**config.mk**
```make
export PLATFORM = asap7
export DESIGN_NAME = demux_dispatch_ctrl
export DESIGN_NICKNAME = d
export VERILOG_FILES = /design/src/rtl/demux_ctrl_pkg.sv /design/src/rtl/onehot_dec.sv /design/src/rtl/demux_dispatch_ctrl.sv
export SDC_FILE = /design/constraint.sdc
export NUM_CORES = 1
export LEC_CHECK = 0
export ABC_AREA = 1
export BUFFER_PORTS_ARGS = -buffer_cell BUFx2_ASAP7_75t_R
export CAP_MARGIN = 5
export CORE_MARGIN = 0.75
export CORE_UTILIZATION = 55
export CORNER = BC
export CTS_BUF_LIST = BUFx4_ASAP7_75t_R BUFx8_ASAP7_75t_R
export DETAILED_ROUTE_END_ITERATION = 6
export PLACE_DENSITY_LB_ADDON = 0.25
export SLEW_MARGIN = 5
export SYNTH_ARGS = -nofsm -noshare
export SYNTH_HDL_FRONTEND = slang
export SYNTH_SLANG_ARGS = --single-unit
```
**constraint.sdc**
```tcl
# times in ps, capacitances in fF
create_clock -name clk -period 380 [get_ports clk]
set_input_delay 0 -clock clk [delete_from_list [all_inputs] [get_ports clk]]
set_output_delay 0 -clock clk [all_outputs]
set_load 3 [all_outputs]
```
**src/rtl/demux_ctrl_pkg.sv**
```systemverilog
// Shared types and constants for the 1-to-4 dispatch controller.
package demux_ctrl_pkg;

    localparam int unsigned NUM_CH = 4;
    localparam int unsigned SEL_W  = 2;

    typedef logic [SEL_W-1:0] ch_sel_t;

    typedef enum logic {
        IDLE = 1'b0,
        HOLD = 1'b1
    } dispatch_state_t;

    // Advances a round-robin pointer, wrapping 3 back to 0.
    function automatic ch_sel_t rr_next(input ch_sel_t ptr);
        return ptr + SEL_W'(1);
    endfunction

endpackage

```
**src/rtl/onehot_dec.sv**
```systemverilog
// 2-to-4 one-hot decoder with enable; all outputs zero when disabled.
module onehot_dec
    import demux_ctrl_pkg::*;
(
    input  ch_sel_t           i_sel,
    input  logic              i_en,
    output logic [NUM_CH-1:0] o_onehot_c
);

    always_comb begin
        o_onehot_c = '0;
        if (i_en) begin
            o_onehot_c[i_sel] = 1'b1;
        end
    end

endmodule

```
**src/rtl/demux_dispatch_ctrl.sv**
```systemverilog
// Single-item dispatch controller routing a valid/ready stream to one of four channels.
// Optional per-channel saturating delivery counters under DISPATCH_STATS_EN.
module demux_dispatch_ctrl
    import demux_ctrl_pkg::*;
#(
    parameter int unsigned DATA_W = 8
`ifdef DISPATCH_STATS_EN
    ,
    parameter int unsigned CNT_W  = 16
`endif
) (
    input  logic                    clk,
    input  logic                    rst_n,
    input  logic                    in_valid,
    output logic                    in_ready,
    input  logic [DATA_W-1:0]       in_data,
    input  ch_sel_t                 in_dest,
    input  logic                    rr_mode,
    output logic [NUM_CH-1:0]       out_valid,
    output logic [DATA_W-1:0]       out_data,
    input  logic [NUM_CH-1:0]       out_ready,
    output logic                    busy
`ifdef DISPATCH_STATS_EN
    ,
    output logic [NUM_CH*CNT_W-1:0] ch_count
`endif
);

    dispatch_state_t    r_state;
    dispatch_state_t    w_state_nxt;
    ch_sel_t            r_sel;
    ch_sel_t            w_sel_nxt;
    ch_sel_t            r_rr_ptr;
    ch_sel_t            w_rr_ptr_nxt;
    logic               r_mode;
    logic               w_mode_nxt;
    logic               w_eff_mode;
    logic [DATA_W-1:0]  r_data;
    logic [DATA_W-1:0]  w_data_nxt;
    logic               w_hold;
    logic               w_in_fire;
    logic               w_out_fire;
    logic [NUM_CH-1:0]  w_valid;

    assign w_hold     = (r_state == HOLD);
    assign in_ready   = !w_hold || out_ready[r_sel];
    assign w_in_fire  = in_valid && in_ready;
    assign w_out_fire = w_hold && out_ready[r_sel];

    // Mode is taken live when leaving IDLE, otherwise the latched value applies.
    assign w_eff_mode = w_hold ? r_mode : rr_mode;

    always_ff @(posedge clk or negedge rst_n) begin
        if (!rst_n) begin
            r_state  <= IDLE;
            r_sel    <= '0;
            r_rr_ptr <= '0;
            r_mode   <= 1'b0;
            r_data   <= '0;
        end else begin
            r_state  <= w_state_nxt;
            r_sel    <= w_sel_nxt;
            r_rr_ptr <= w_rr_ptr_nxt;
            r_mode   <= w_mode_nxt;
            r_data   <= w_data_nxt;
        end
    end

    always_comb begin
        w_state_nxt  = r_state;
        w_sel_nxt    = r_sel;
        w_rr_ptr_nxt = r_rr_ptr;
        w_mode_nxt   = r_mode;
        w_data_nxt   = r_data;
        case (r_state)
            IDLE: begin
                if (w_in_fire) begin
                    w_state_nxt = HOLD;
                end
            end
            HOLD: begin
                if (w_out_fire && !w_in_fire) begin
                    w_state_nxt = IDLE;
                end
            end
            default: begin
                w_state_nxt = IDLE;
            end
        endcase
        // A capture (from IDLE or as a pass-through reload) loads item and channel.
        if (w_in_fire) begin
            w_data_nxt = in_data;
            w_mode_nxt = w_eff_mode;
            if (w_eff_mode) begin
                w_sel_nxt    = r_rr_ptr;
                w_rr_ptr_nxt = rr_next(r_rr_ptr);
            end else begin
                w_sel_nxt    = in_dest;
            end
        end
    end

    onehot_dec u_onehot_dec (
        .i_sel      (r_sel),
        .i_en       (w_hold),
        .o_onehot_c (w_valid)
    );

    assign out_valid = w_valid;
    assign out_data  = r_data;
    assign busy      = w_hold;

`ifdef DISPATCH_STATS_EN
    logic [CNT_W-1:0]  r_cnt [NUM_CH];
    logic [NUM_CH-1:0] w_ch_fire;

    assign w_ch_fire = w_valid & out_ready;

    // Per-channel delivery counters that stick at all-ones.
    for (genvar k = 0; k < NUM_CH; k++) begin : g_cnt
        always_ff @(posedge clk or negedge rst_n) begin
            if (!rst_n) begin
                r_cnt[k] <= '0;
            end else if (w_ch_fire[k] && (r_cnt[k] != {CNT_W{1'b1}})) begin
                r_cnt[k] <= r_cnt[k] + CNT_W'(1);
            end
        end
        assign ch_count[k*CNT_W +: CNT_W] = r_cnt[k];
    end
`endif

endmodule

```
==> results_dict.tcl, run 1 <==
set metrics [dict create \
    status "finished, final reports clean" \
    synthTopCellsByArea "DFFASRHQNx1 (43%), AOI21x1 (12%), NOR2x1 (9.9%)" \
    fp.dieH_um 6.25 \
    ant_nets 0 \
    overflow 0 \
    drc 0 \
    die-area_sq_um 39.1 \
    required_ps 403 \
    root_buffer "BUFx4" \
    syn_avg_cell_area_sq_um 0.135 \
    cp_data_arrival_time_ps 280 \
    antennaDiodeCount 0 \
    ir_drop_v 0.00724 \
    finalWirelength_um 265 \
    register_area_sq_um 5.31 \
    initial_core_util 0.575 \
    grt_usage 0.0939 \
    synth_ff_type "DFFASRHQNx1" \
    power_leakage_nw 8.73 \
    hold_violations 0 \
    placed_cell_area_sq_um 15.6 \
    netlist_area_sq_um 12.4 \
    hpwl_um 178 \
    fin_nets 187 \
    drv_cap 0 \
    clkTransAtPathRegs_ps 14 \
    vias 1063 \
    cts.sinks 14 \
    setup_viol 0 \
    yosys_warnings 1 \
    grt_pass1_wl_um 434 \
    hold_path_class "in -> async" \
    rows 17 \
    io_pins 32 \
    final.setup.worst_slack_ps 122 \
    gp_congestion 0.506 \
    final.setup.tns_ps 0 \
    fillers 95 \
    layout_commonest_cell "BUFx2" \
    synth_top_area_frac 0.428 \
    rr_endpoint "out_data[3]$_DFFE_PN0P_" \
    die_w_um 6.25 \
    multi_input_area_sq_um 5.69 \
    worst_hold_slack_ps 0.656 \
    ys_ff_latch 14 \
    cp_max_fo 22 \
    fin_crit_ps 258 \
    p_per_area_nw_per_um2 20700 \
    r2r_setup_slack_ps 122 \
    cts_buffers 3 \
    postCtsSetupBuffers 0 \
    core_sq_um 21.6 \
    drive_above_1_share 0.435 \
    crit_path_start_kind "flip-flop" \
    place.port_buffers 31 \
    synthDistinctLibCells 17 \
    cts_tree "done" \
    regToRegStartpoint "r_sel[0]$_DFFE_PN0P_" \
    fin_skew_ps 1.25 \
    seq_area_frac_synth 0.428 \
    worst_slew_pin_slew_ps 168 \
    fin_area_sq_um 18.5 \
    worstRegToRegCells 7 \
    grt_max_degree 23 \
    avgRoutedWirePerCell_um 1.31 \
    rsz0062_at_grt "false" \
    detailedRoute.firstPassIterationCount 2 \
    grt_pass1_vias 1109 \
    final_cell_mix "BUFx2 (64), INVx1 (15), NOR2x1 (14), DFFASRHQNx1 (14), TIEHIx1 (14)" \
    crit_type "reg -> reg" \
    syn2layout_area_growth_pct 49.2 \
    clk_latency_ps 37 \
    finalCritPeriodShare 0.678 \
    drt_iter0_drc 43 \
    synthArstFlopShare 1.00 \
    via_per_inst 5.26 \
    utilization 0.859 \
    slew_headroom 0.476 \
    synth_cells 92 \
    clock_path_buffers 2 \
    dp_slack_ps 137 \
    max_clock_freq_mhz 3880 \
    crit_path_end_kind "flip-flop" \
    cts_max_level 1 \
    slew_viol_final 0 \
    critPathLaunch "r_sel[0]$_DFFE_PN0P_" \
    netlist.top_cell.by_area "DFFASRHQNx1" \
]
per-stage QoR:
| step | total power (W) | std cells |
|---|---|---|
| floorplan | 0.000285 | 105 |
| detailed placement | 0.000318 | 165 |
| CTS | 0.000381 | 202 |
| finish | 0.000382 | 202 |
| global placement | 0.000313 | 165 |
| global route | 0.000396 | 202 |
per-layer routing:
metal | part of all wire | global-route usage | routed length, um
M2 | 0.30 | 0.166 | 80
M3 | 0.55 | 0.216 | 147
M4 | 0.083 | 0.0339 | 22
M5 | 0.057 | 0.0400 | 15
M6 | 0 | 0 | 0
M7 | 0 | 0 | 0
where the power goes:
group          internal (W)  switching [W]  total (W)
registers         0.0000968      0.0000341   0.000131
logic             0.0000834       0.000118   0.000201
clock network     0.0000306      0.0000194  0.0000500
worst max-delay path, cell delays in order, from the launching register on:
cell and delay, ps:
DFFASRHQNx1 69, NOR2x1 23, AOI21x1 13, NAND2x1 10, OAI21x1 75, NOR2x1 20
BUFx2 20, AOI21x1 9
Yosys cell counts (all sizes together) (2+ instances only):
cell type	count
AND2	2
AND3	3
AO21	2
AOI21	13
BUF	5
DFFASRHQN	14
INV	17
NAND2	11
NAND3	3
NOR2	14
NOR3	2
OAI21	4
flip-flops by register name, summed over array words and instances (netlist names):
name      flops
out_data      8
r_mode        1
r_rr_ptr      2
r_sel         2
busy          1
area by class of cell:
type,instances,share of cell area
clock buffers,4,0.0260
inverters,17,0.0417
multi-input cells,55,0.307
flip-flops and latches,14,0.287
well taps,34,0.0535
tie cells,14,0.0331
repair buffers,64,0.252
worst max path at each step:
stage	depth (start not counted)	to	slack [ps]
2_1_floorplan	8	out_data[0]$_DFFE_PN0P_	219
3_3_place_gp	6	out_data[0]$_DFFE_PN0P_	142
3_5_place_dp	6	out_data[0]$_DFFE_PN0P_	137
4_1_cts	7	out_data[0]$_DFFE_PN0P_	128
5_1_grt	7	out_data[3]$_DFFE_PN0P_	114
6_report	7	out_data[3]$_DFFE_PN0P_	122
kinds of logic (layout without fill, tap and decap cells):
group,count (synthesis),after routing,share of synthesized area
and+or+nand+nor,35,35,0.276
AOI/OAI and AO/OA,20,20,0.182
other,1,14,0.00353
buffers and inverters,22,85,0.110
DFF,14,14,0.428
what timing repair did:
action | in CTS | in global routing
endpoints found under the setup margin | 0 | 0
endpoints found under the hold margin | 26 | 0
hold buffers | 33 | 0
gates resized for setup | 0 | 0
(Power assumes the default switching activity.)
==> run 2: changes to the inputs <==
CORE_UTILIZATION = 52   (was 55)
clock period = 250 ps   (was 380 ps; I/O delays follow)
==> results_dict.tcl, run 2 (synthesized netlist as in run 1, its figures left out) <==
set metrics [dict create \
    gp_congestion 0.479 \
    rsz0062_at_grt "false" \
    die_w_um 6.38 \
    path_cells "INVx2 -> NAND3x1 -> NAND2x1 -> OAI21x1 -> BUFx3 -> NOR2x1 -> BUFx2 -> AOI21x1" \
    hold_violations 0 \
    required_ps 274 \
    cts.sinks 14 \
    ant_nets 0 \
    overflow 0 \
    fin_crit_ps 214 \
    p_per_area_nw_per_um2 30900 \
    cp_data_arrival_time_ps 238 \
    crit_path_end_kind "flip-flop" \
    detailedRoute.firstPassIterationCount 2 \
    power_leakage_nw 8.76 \
    swShare 0.446 \
    slew_viol_final 0 \
    cp_max_fo 22 \
    largest_reg_flops 8 \
    ir_drop_v 0.00978 \
    grt_max_degree 23 \
    drc 0 \
    seqPwrFrac 0.345 \
    fin_nets 187 \
    cts_max_level 1 \
    drt_iter0_drc 3 \
    register_area_sq_um 5.31 \
    vias 1031 \
    rows 17 \
    comb_power_share 0.524 \
    final.setup.tns_ps 0 \
    status "finished, final reports clean" \
    layout_commonest_cell "BUFx2" \
    avgRoutedWirePerCell_um 1.18 \
    slew_headroom 0.786 \
    cts_tree "done" \
    critPathMaxStageDelay_ps 68 \
    syn2layout_area_growth_pct 49.3 \
    max_clock_freq_mhz 4670 \
    clkTransAtPathRegs_ps 13 \
    hpwl_um 167 \
    utilization 0.831 \
    finalCritPeriodShare 0.857 \
    antennaDiodeCount 0 \
    p_switching_w 0.000256 \
    drive_above_1_share 0.435 \
    clock_path_buffers 2 \
    fillers 102 \
    clk_latency_ps 37 \
    worst_slew_pin_slew_ps 68.4 \
    crit_type "reg -> reg" \
    instances_no_fill 202 \
    place_inst 166 \
    initial_core_util 0.556 \
    io_pins 32 \
    die-area_sq_um 40.8 \
    final_cell_mix "BUFx2 (63), INVx1 (15), NOR2x1 (14), DFFASRHQNx1 (14), TIEHIx1 (14)" \
    worst_path_max_delay_cell "DFFASRHQNx1" \
    fp.dieH_um 6.38 \
    fin_skew_ps 1.69 \
    root_buffer "BUFx4" \
    grt_pass1_wl_um 431 \
    core_sq_um 22.3 \
    hold_path_class "in -> reg" \
    setup_viol 0 \
    finalWirelength_um 239 \
    place.port_buffers 31 \
    crit_path_start_kind "flip-flop" \
    drv_cap 0 \
    cts_buffers 3 \
    grt_usage 0.0825 \
    multi_input_area_sq_um 5.69 \
    via_per_inst 5.10 \
    cp_top_family "buffers and inverters" \
    clock_power_share 0.131 \
    crit_buf_inv 3 \
    p_int_w 0.000318 \
    grt_pass1_vias 1025 \
]
## run 2: changes by cell type in the layout (fill, tap and decap cells not counted)
cell   before  now
BUFx3       0    1
BUFx2      64   63
## run 2: power by group through the flow
stage               clock network [W]  registers, W  logic, W
floorplan                           0      0.000178  0.000255
global placement                    0      0.000198  0.000277
finish                      0.0000753      0.000198  0.000300
CTS                         0.0000751      0.000198  0.000301
detailed placement                  0      0.000200  0.000281
global route                0.0000783      0.000201  0.000318
## run 2: path summary, 6_finish.rpt
kind                                    startpoint                       to  slack, ps  cells past startpoint
setup reg to reg              r_sel[0]$_DFFE_PN0P_  out_data[3]$_DFFE_PN0P_         36                      8
hold / removal                        out_ready[3]           busy$_DFF_PN0_        0.5                      6
min in group asynchronous                    rst_n  out_data[3]$_DFFE_PN0P_        0.9                      4
max in group asynchronous                    rst_n     r_sel[0]$_DFFE_PN0P_        238                      4
hold reg to reg            out_data[7]$_DFFE_PN0P_  out_data[7]$_DFFE_PN0P_         39                      1
setup / recovery              r_sel[0]$_DFFE_PN0P_  out_data[3]$_DFFE_PN0P_         36                      8
## run 2: layout make-up
type	instances	area share
inverters	17	0.0417
multi-input cells	55	0.307
clock buffers	4	0.0260
tie cells	14	0.0330
repair buffers	64	0.253
well taps	34	0.0535
flip-flops and latches	14	0.286
## run 2: repair_timing
item                       in CTS  in global routing
hold buffers                   32                  0
hold endpoints to repair       26                  0
setup endpoints to repair       0                  0
setup buffers                   0                  0
gates resized for setup         0                  0
## run 2: tightest hold or removal path, delay by kind of cell
family / cells / cell delay [ps]
AOI/OAI and AO/OA: 1 / 9
buffers and inverters: 2 / 18
and+or+nand+nor: 3 / 22
## run 2: routing by layer
metal / wire length [um] / up-vias / track usage
M3: 124 / 62 / 0.168
M6: 0 / 0 / 0
M1: - / 418 / -
M2: 79 / 531 / 0.167
M7: 0 / - / 0
M5: 17 / 0 / 0.0469
M4: 18 / 20 / 0.0237
## run 2: stage by stage
| stage | worst slack [ps] | total power, W | hold WS, ps | cell area [sq um] |
|---|---|---|---|---|
| floorplan | 89.1 | 0.000433 | -16.9 | 13.0 |
| global placement | 53.0 | 0.000476 | 4.19 | 15.7 |
| detailed placement | 49.3 | 0.000481 | 4.70 | 15.7 |
| CTS | 38.3 | 0.000574 | 0.0515 | 18.5 |
| global route | 24.9 | 0.000597 | 1.28 | 18.5 |
| finish | 35.7 | 0.000573 | 0.525 | 18.5 |
==> run 3: changes to the inputs <==
CORE_ASPECT_RATIO = 0.8   (was not set)
==> results_dict.tcl, run 3 (synthesized netlist as in run 1, its figures left out) <==
set metrics [dict create \
    status "finished, final reports clean" \
    path_cells "NOR2x1 -> AOI21x1 -> NAND2x1 -> OAI21x1 -> BUFx3 -> NOR2x1 -> BUFx2 -> AOI21x1" \
    rows 15 \
    clk_latency_ps 36 \
    crit_buf_inv 2 \
    dp_slack_ps 47.6 \
    clkTransAtPathRegs_ps 13 \
    power_leakage_nw 8.56 \
    core_sq_um 22.1 \
    p_per_area_nw_per_um2 30400 \
    syn2layout_area_growth_pct 46.4 \
    ir_drop_v 0.0125 \
    hold_start "in_dest[0]" \
    rsz0062_at_grt "false" \
    critPathMaxStageDelay_ps 69 \
    final.setup.tns_ps 0 \
    cts_max_level 1 \
    min_to "r_sel[0]$_DFFE_PN0P_" \
    setup_viol 0 \
    fillers 95 \
    max_clock_freq_mhz 4610 \
    worst_slew_pin_slew_ps 71.1 \
    fin_area_sq_um 18.2 \
    rr_endpoint "out_data[3]$_DFFE_PN0P_" \
    worst_hold_path.num_cells 5 \
    worstRegToRegCells 8 \
    ctsHoldBuffers 31 \
    via_per_inst 5.48 \
    cp_data_arrival_time_ps 240 \
    clock_path_buffers 2 \
    crit_path_start_kind "flip-flop" \
    finalWirelength_um 252 \
    hpwl_um 179 \
    seqPwrFrac 0.360 \
    cts.sinks 14 \
    grt_pass1_wl_um 450 \
    cts_tree "done" \
    grt_pass1_vias 1091 \
    grt_usage 0.0858 \
    utilization 0.822 \
    drive_above_1_share 0.428 \
    fin_crit_ps 217 \
    fp.dieH_um 5.87 \
    overflow 0 \
    p_int_w 0.000300 \
    critPathLaunch "r_sel[0]$_DFFE_PN0P_" \
    crit_path_end_kind "flip-flop" \
    worst_hold_slack_ps 0.559 \
    final.setup.worst_slack_ps 33.1 \
    ant_nets 0 \
    crit_type "reg -> reg" \
    postCtsSetupBuffers 0 \
    p_switching_w 0.000253 \
    detailedRoute.firstPassIterationCount 2 \
    drv_cap 0 \
    vias 1074 \
    antennaDiodeCount 0 \
    cts_resized 0 \
    layout_commonest_cell "BUFx2" \
    gp_congestion 0.505 \
    drt_iter0_drc 26 \
    largest_reg_flops 8 \
    required_ps 273 \
    fin_nets 186 \
    hold_path_class "in -> reg" \
    finalCritPeriodShare 0.868 \
    worst_path_max_delay_cell "DFFASRHQNx1" \
    grt_max_degree 23 \
    cp_top_family "flip-flops" \
    slew_headroom 0.778 \
    initial_core_util 0.562 \
    comb_power_share 0.542 \
    slew_viol_final 0 \
    final_cell_mix "BUFx2 (62), INVx1 (15), NOR2x1 (14), DFFASRHQNx1 (14), TIEHIx1 (14)" \
    cts_buffers 3 \
    placed_cell_area_sq_um 15.6 \
    die-area_sq_um 40.9 \
    place.port_buffers 31 \
    avgRoutedWirePerCell_um 1.29 \
    die_w_um 6.96 \
    cp_max_fo 22 \
    hold_violations 0 \
    swShare 0.457 \
    drc 0 \
    io_pins 32 \
    fin_skew_ps 1.28 \
    clock_power_share 0.098 \
    root_buffer "BUFx4" \
    r2r_setup_slack_ps 33 \
    regToRegStartpoint "r_sel[0]$_DFFE_PN0P_" \
]
run 3: cell types whose count changed in the layout (fill, tap and decap cells not counted):
cell   before  now
BUFx2      63   62
BUFx8       1    0
run 3: stage by stage:
stage | cells | total power, W
CTS | 196 | 0.000554
finish | 196 | 0.000553
global placement | 162 | 0.000477
floorplan | 105 | 0.000433
detailed placement | 162 | 0.000483
global route | 196 | 0.000576
run 3: final cells by class:
| cell class | instances | area (sq um) | share of cell area |
|---|---|---|---|
| timing repair buffer | 63 | 4.61 | 0.254 |
| inverter | 17 | 0.773 | 0.0425 |
| tie | 14 | 0.612 | 0.0337 |
| multi-input combinational | 55 | 5.69 | 0.313 |
| clock buffer | 3 | 0.306 | 0.0169 |
| sequential | 14 | 5.31 | 0.292 |
| tap | 30 | 0.875 | 0.0482 |
run 3: worst reg2reg max path, delay by kind of cell, from the launching register on:
| family | cells | stage delay [ps] |
|---|---|---|
| AO/OA/AOI/OAI | 3 | 32 |
| buffers and inverters | 2 | 53 |
| flip-flops | 1 | 69 |
| AND/OR/NAND/NOR | 3 | 50 |
run 3: layer usage:
metal | wire length, um | track usage | share of wire
M2 | 76 | 0.152 | 0.30
M3 | 131 | 0.184 | 0.52
M4 | 25 | 0.0416 | 0.099
M5 | 19 | 0.0422 | 0.075
M6 | 0 | 0 | 0
M7 | 0 | 0 | 0
run 3: how the worst max path moves through the flow:
stage,endpoint,slack [ps],cells past startpoint
global placement,out_data[3]$_DFFE_PN0P_,52,7
CTS,out_data[0]$_DFFE_PN0P_,37,8
global route,out_data[0]$_DFFE_PN0P_,25,8
finish,out_data[3]$_DFFE_PN0P_,33,8
detailed placement,out_data[3]$_DFFE_PN0P_,48,7
floorplan,out_data[0]$_DFFE_PN0P_,89,8
run 3: power by group through the flow:
| stage | registers (W) | clock network [W] | logic, W |
|---|---|---|---|
| finish | 0.000199 | 0.0000540 | 0.000300 |
| global placement | 0.000199 | 0 | 0.000278 |
| global route | 0.000202 | 0.0000579 | 0.000316 |
| floorplan | 0.000178 | 0 | 0.000255 |
| CTS | 0.000199 | 0.0000551 | 0.000300 |
| detailed placement | 0.000201 | 0 | 0.000282 |
